File: config.mk
export PLATFORM = asap7
export DESIGN_NAME = cpu_mem_bridge
export DESIGN_NICKNAME = d
export VERILOG_FILES = /design/src/rtl/cpu_pkg.sv /design/src/rtl/cpu_mem_bridge.sv
export SDC_FILE = /design/constraint.sdc
export NUM_CORES = 1
export LEC_CHECK = 0
export ABC_AREA = 1
export BUFFER_PORTS_ARGS = -buffer_cell BUFx2_ASAP7_75t_R
export CAP_MARGIN = 25
export CORE_AREA = 3 3 15.9 16.1
export CORNER = WC
export CTS_BUF_LIST = BUFx8_ASAP7_75t_R
export DETAILED_ROUTE_END_ITERATION = 7
export DIE_AREA = 0 0 18.9 19.1
export PLACE_DENSITY = 0.79
export SYNTH_ARGS = -nofsm -noshare
export SYNTH_HDL_FRONTEND = slang
export SYNTH_SLANG_ARGS = --single-unit
File: constraint.sdc
# times in ps, capacitances in fF
create_clock -name clk -period 302 [get_ports clk]
set_clock_uncertainty 15 [all_clocks]
set_input_delay 15.1 -clock clk [delete_from_list [all_inputs] [get_ports clk]]
set_output_delay 15.1 -clock clk [all_outputs]
set_load 1 [all_outputs]
File: src/rtl/cpu_pkg.sv
// -----------------------------------------------------------------------------
// cpu_pkg
// Shared definitions for the CPU-to-memory bridge: FSM state encoding and the
// RISC-V exception cause codes it reports, plus small helpers that pick a
// cause from the access direction.
// -----------------------------------------------------------------------------
package cpu_pkg;

  typedef enum logic [1:0] {
    ST_IDLE = 2'd0,
    ST_BUSY = 2'd1,
    ST_RESP = 2'd2
  } state_t;

  localparam logic [31:0] CAUSE_LOAD_MISALIGNED  = 32'd4;
  localparam logic [31:0] CAUSE_LOAD_ACCESS      = 32'd5;
  localparam logic [31:0] CAUSE_STORE_MISALIGNED = 32'd6;
  localparam logic [31:0] CAUSE_STORE_ACCESS     = 32'd7;

  function automatic logic [31:0] misaligned_cause(input logic we);
    return we ? CAUSE_STORE_MISALIGNED : CAUSE_LOAD_MISALIGNED;
  endfunction

  function automatic logic [31:0] access_fault_cause(input logic we);
    return we ? CAUSE_STORE_ACCESS : CAUSE_LOAD_ACCESS;
  endfunction

endpackage

File: src/rtl/cpu_mem_bridge.sv
// -----------------------------------------------------------------------------
// cpu_mem_bridge
// Turns a single-word core access into one valid/ready beat on a memory bus
// and reports completion (with RISC-V fault cause) back to the core.
//
// Handshake: bus_valid is raised in BUSY and the request fields (bus_we,
// bus_addr, bus_wdata) are held constant until a cycle where bus_valid and
// bus_ready are both high; that cycle is the beat, and bus_rdata/bus_err are
// only looked at then. The core side has no back-pressure: cpu_req is only
// sampled in IDLE, and cpu_done pulses for exactly one cycle in RESP.
//
// Ports:
//   clk, reset          clock, asynchronous active-low reset
//   cpu_req/we/addr/wdata  core request (sampled in IDLE)
//   cpu_rdata           last successful load data (held)
//   cpu_done            one-cycle completion pulse
//   cpu_fault/cpu_cause fault flag and cause, valid with cpu_done
//   cpu_busy            bridge not in IDLE
//   bus_valid/we/addr/wdata  memory request, word-aligned address
//   bus_ready/rdata/err memory response, valid with bus_ready
//
// Configuration macro CPU_MEM_BRIDGE_TIMEOUT_EN: when defined, a BUSY state
// that sees TIMEOUT_CYCLES cycles without bus_ready gives up with an access
// fault; otherwise BUSY waits forever.
// -----------------------------------------------------------------------------
module cpu_mem_bridge
  import cpu_pkg::*;
#(
  parameter int TIMEOUT_CYCLES = 16,
  parameter int CNT_W          = 8
) (
  input  logic        clk,
  input  logic        reset,
  input  logic        cpu_req,
  input  logic        cpu_we,
  input  logic [31:0] cpu_addr,
  input  logic [31:0] cpu_wdata,
  output logic [31:0] cpu_rdata,
  output logic        cpu_done,
  output logic        cpu_fault,
  output logic [31:0] cpu_cause,
  output logic        cpu_busy,
  output logic        bus_valid,
  output logic        bus_we,
  output logic [31:0] bus_addr,
  output logic [31:0] bus_wdata,
  input  logic        bus_ready,
  input  logic [31:0] bus_rdata,
  input  logic        bus_err
);

  state_t      r_state;
  state_t      w_next;
  logic        r_we;
  logic [29:0] r_addr;
  logic [31:0] r_wdata;
  logic [31:0] r_rdata;
  logic [31:0] r_cause;
  logic        r_fault;

  logic w_accept;
  logic w_aligned;
  logic w_hs;
  logic w_timeout;

  assign w_accept  = (r_state == ST_IDLE) & cpu_req;
  assign w_aligned = (cpu_addr[1:0] == 2'b00);
  assign w_hs      = (r_state == ST_BUSY) & bus_ready;

`ifdef CPU_MEM_BRIDGE_TIMEOUT_EN
  logic [CNT_W-1:0] r_cnt;

  // Counts consecutive non-ready BUSY cycles; cleared whenever BUSY is left.
  always_ff @(posedge clk or negedge reset) begin
    if (!reset) begin
      r_cnt <= '0;
    end else if ((r_state == ST_BUSY) && !bus_ready) begin
      r_cnt <= r_cnt + 1'b1;
    end else begin
      r_cnt <= '0;
    end
  end

  // Terminal wait cycle; a handshake in this same cycle wins.
  assign w_timeout = (r_state == ST_BUSY) & ~bus_ready &
                     (r_cnt == CNT_W'(TIMEOUT_CYCLES - 1));
`else
  logic w_unused_cfg;
  assign w_unused_cfg = (TIMEOUT_CYCLES > 0) ^ (CNT_W > 0);
  assign w_timeout    = 1'b0;
`endif

  always_ff @(posedge clk or negedge reset) begin
    if (!reset) begin
      r_state <= ST_IDLE;
    end else begin
      r_state <= w_next;
    end
  end

  always_comb begin
    w_next    = r_state;
    cpu_done  = 1'b0;
    cpu_busy  = 1'b0;
    bus_valid = 1'b0;
    case (r_state)
      ST_IDLE: begin
        // Misaligned accesses skip the bus and report straight away.
        if (cpu_req) w_next = w_aligned ? ST_BUSY : ST_RESP;
      end
      ST_BUSY: begin
        cpu_busy  = 1'b1;
        bus_valid = 1'b1;
        if (bus_ready || w_timeout) w_next = ST_RESP;
      end
      ST_RESP: begin
        cpu_busy = 1'b1;
        cpu_done = 1'b1;
        w_next   = ST_IDLE;
      end
      default: w_next = ST_IDLE;
    endcase
  end

  always_ff @(posedge clk or negedge reset) begin
    if (!reset) begin
      r_we    <= 1'b0;
      r_addr  <= '0;
      r_wdata <= '0;
      r_rdata <= '0;
      r_fault <= 1'b0;
      r_cause <= '0;
    end else if (w_accept) begin
      r_we    <= cpu_we;
      r_addr  <= cpu_addr[31:2];
      r_wdata <= cpu_wdata;
      r_fault <= ~w_aligned;
      r_cause <= w_aligned ? 32'd0 : misaligned_cause(cpu_we);
    end else if (w_hs) begin
      if (bus_err) begin
        r_fault <= 1'b1;
        r_cause <= access_fault_cause(r_we);
      end else if (!r_we) begin
        r_rdata <= bus_rdata;
      end
    end else if (w_timeout) begin
      r_fault <= 1'b1;
      r_cause <= access_fault_cause(r_we);
    end
  end

  assign cpu_rdata = r_rdata;
  assign cpu_fault = cpu_done & r_fault;
  assign cpu_cause = cpu_fault ? r_cause : 32'd0;
  // Request fields read as zero outside BUSY so nothing leaks onto the bus.
  assign bus_we    = bus_valid & r_we;
  assign bus_addr  = bus_valid ? {r_addr, 2'b00} : 32'd0;
  assign bus_wdata = bus_valid ? r_wdata : 32'd0;

endmodule

==> metrics.md <==
| Metric | Value |
|---|---|
| Worst hold-check path type | `in -> reg` |
| Fraction of registers with async set/reset | `100%` |
| DRT antenna net count | `0` |
| Initial Utilization | `46.7%` |
| Clock tree buffer depth | `2` |
| Compound-Gate Fraction of Synth Area | `13.4%` |
| Pwr per Cell Area | `9180 mW/mm²` |
| Fmax | `2620 MHz` |
| Layout fillers | `677` |
| Syn. warnings | `1` |
| H-tree depth | `3` |
| Slew HR | `38.0%` |
| CTS tree | `built` |
| Placed Area | `97.0 µm²` |
| Max VDD drop | `3740 µV` |
| Crit end category | `output port` |
| Largest family of logic cells by synthesized area | `simple AND/OR/NAND/NOR gates` |
| Die footprint | `361 µm²` |
| Status | `finished, violations left` |
| Synth top cells by count | `INVx1 (103), DFFASRHQNx1 (100), NOR2x1 (70)` |
| DRC | `0` |
| # IOs | `235` |
| Yosys cell types | `23` |
| Startpoint types | `flop` |
| Die Span Y | `19.1 µm` |
| N_diodes | `0` |
| Hold_sp | `bus_rdata[10]` |
| DRT Pass-1 Iters | `6` |
| Cells after synthesis | `553` |
| Seq pwr share | `43.1%` |
| Vias per inst | `5.78` |
| Adder-Cell Fraction of Synth Area | `0%` |
| Post-place setup slack | `-60.2 ps` |
| Initial DRC Count | `143` |
| Top_reg_cell synth | `DFFASRHQNx1` |
| Hold Vio Cnt, Final | `0` |
| P_leak | `1580 nW` |
| Final wirelength | `2.68 mm` |
| RSZ-0062 raised after global routing | `yes` |
| P&R area growth vs syn | `67.9%` |
| Worst-path clk slew | `27 ps` |
| Measured slew at the worst slew-check pin | `198 ps` |
| First-pass GRT wire length | `3.92 mm` |
| Cell with the most instances after synthesis | `INVx1` |
| Seq/Total Area, Yosys | `49.8%` |
| Hold depth | `5` |
| Clk root buf | `BUFx8` |
| Final setup fails | `170` |
| Max Cap Violations | `0` |
| Die W | `18.9 µm` |
| Area contributors post-synth | `DFFASRHQNx1 (50%), NOR2x1 (8.0%), AND3x1 (7.6%), AO21x1 (6.0%), INVx1 (5.9%)` |
| Clock share of power | `16.7%` |
| Final worst slack | `-79.4 ps` |
| Setup Crit Path Kind | `reg -> out` |
| # clock sinks | `100` |
| Largest net degree at the start of global routing | `30` |
| Final net count | `1208` |
| Final worst-path cycle share | `126%` |
| Cts bufs inserted | `9` |
| Simple-gate portion of the synthesized area | `21.5%` |
| Placer Congestion | `0.569` |
| Routed vias | `6959` |
| Global route overflow | `0` |
| WHS Endpoint | `cpu_rdata[10]$_DFFE_PN0P_` |
| Tot GR Track Use | `8.67%` |
| Final design utilization | `78.3%` |
| IO Port Bufs | `203` |
| Final max-slew violation count | `0` |
| Design area | `128 µm²` |
| Drt wl/cell | `2.23 µm` |
| Logic gate share of total power | `40.1%` |
| Core area | `163 µm²` |
| Xor/xnor share of the synthesized area | `0%` |
| Reg-to-Reg End | `r_wdata[26]$_DFFE_PN0P_` |
| Flop2flop setup slack | `-75 ps` |
| Dpl hpwl | `1.76 mm` |
| Critical path arrival | `351 ps` |
| Data required time of the worst path | `272 ps` |
| Register-to-Register Path Depth | `7` |
| Biggest area consumer among synthesized cells | `DFFASRHQNx1` |
| Min Clock Period, post-route | `381 ps` |
| Internal power | `0.776 mW` |
| Vias in the first global route | `6806` |
| FP Rows | `47` |
| Mapped Area | `76.1 µm²` |
| Fin Setup TNS | `-11493 ps` |
| P_sw | `0.396 mW` |
| Failing checks | `setup timing` |
| Crit-path max FO | `14` |
| Sw Share | `33.7%` |
| Synth Register Bits | `100` |
| Skew-Pair Late Insertion Delay | `76 ps` |
| R2r startpoint | `r_state[0]$_DFFE_PN0P_` |
| Syn_area_per_cell | `0.138 µm²` |
| Top cell type's share of synthesized area | `49.8%` |
| Share of cells above drive strength 1 | `54.4%` |
[layout by cell type (no fill, tap or decap), drive strengths merged]
cell type,n
OAI21,33
OR2,1
BUF,491
INV,109
DFFASRHQN,100
OA21,1
NOR2,72
NOR3,1
NAND3,2
TIELO,31
AOI21,3
AO21,65
NAND2,36
AND3,66
TIEHI,100
[sequential cells by signal, indices dropped and copies added (netlist names)]
signal     count
r_we           1
r_addr        30
r_state        2
r_wdata       32
r_cause        3
cpu_rdata     32
[final cells by class]
type,count,area (µm²),area share [%]
clock buffers,11,1.92,1.51
clock inverters,5,0.248,0.194
flip-flops and latches,100,37.9,29.7
multi-input cells,280,31.8,24.9
inverters,104,4.64,3.63
well taps,94,2.74,2.15
tie cells,131,5.73,4.48
repair buffers,480,42.8,33.5
[power groups by stage]
stage	clock, mW	sequential, mW	combinational, mW
after global routing	0.209	0.511	0.498
after CTS	0.200	0.501	0.451
after floorplan	0	0.484	0.234
after global placement	0	0.494	0.340
after detailed placement	0	0.493	0.346
final	0.197	0.506	0.471
[worst max-delay path: stages (launching register included)]
cell,delay (ps)
DFFASRHQNx1,111
INVx4,23
BUFx12f,34
BUFx12f,30
AND3x1,42
BUFx3,29
[layer usage]
metal / up-vias / wire, µm / GRT usage (%)
M3: 586 / 1270 / 17.5
M4: 132 / 445 / 5.87
M5: 2 / 222 / 4.27
M2: 3606 / 740 / 15.0
M1: 2633 / - / -
M6: 0 / 0 / 0
M7: - / 0 / 0
[timing repair]
item                       in CTS  in global routing
gates cloned                   18                  2
hold buffers                  200                  4
setup buffers                  10                  3
setup endpoints to repair     170                170
hold endpoints to repair      129                  4
resized for setup             213                 57
pin swaps                      20                 12
[worst max-delay path by stage]
stage | start | slack (ps) | end | cells after the start
global route | r_state[0]$_DFFE_PN0P_ | -93 | bus_addr[17] | 5
finish | r_state[0]$_DFFE_PN0P_ | -79 | bus_addr[27] | 5
global placement | r_state[0]$_DFFE_PN0P_ | -50 | r_addr[4]$_DFFE_PN0P_ | 6
CTS | r_state[1]$_DFFE_PN0P_ | -78 | cpu_cause[0] | 5
floorplan | r_state[0]$_DFFE_PN0P_ | -43 | cpu_rdata[23]$_DFFE_PN0P_ | 7
detailed placement | r_state[0]$_DFFE_PN0P_ | -60 | r_addr[16]$_DFFE_PN0P_ | 6
[metrics by stage]
| step | power [mW] | instances | hold slack (ps) |
|---|---|---|---|
| 4_1_cts | 1.15 | 1197 | -13.4 |
| 6_report | 1.17 | 1205 | 1.29 |
| 5_1_grt | 1.22 | 1205 | 0.102 |
| 3_5_place_dp | 0.839 | 954 | 32.0 |
| 2_1_floorplan | 0.718 | 682 | -28.1 |
| 3_3_place_gp | 0.834 | 954 | 31.5 |
[logic make-up (layout without fill, tap and decap cells)]
group	after synthesis	count (layout)
AO/OA/AOI/OAI	102	102
flip-flops	100	100
buffers and inverters	172	600
other	2	131
AND/OR/NAND/NOR	177	178
Note: power is estimated with default switching activity, not from simulation.
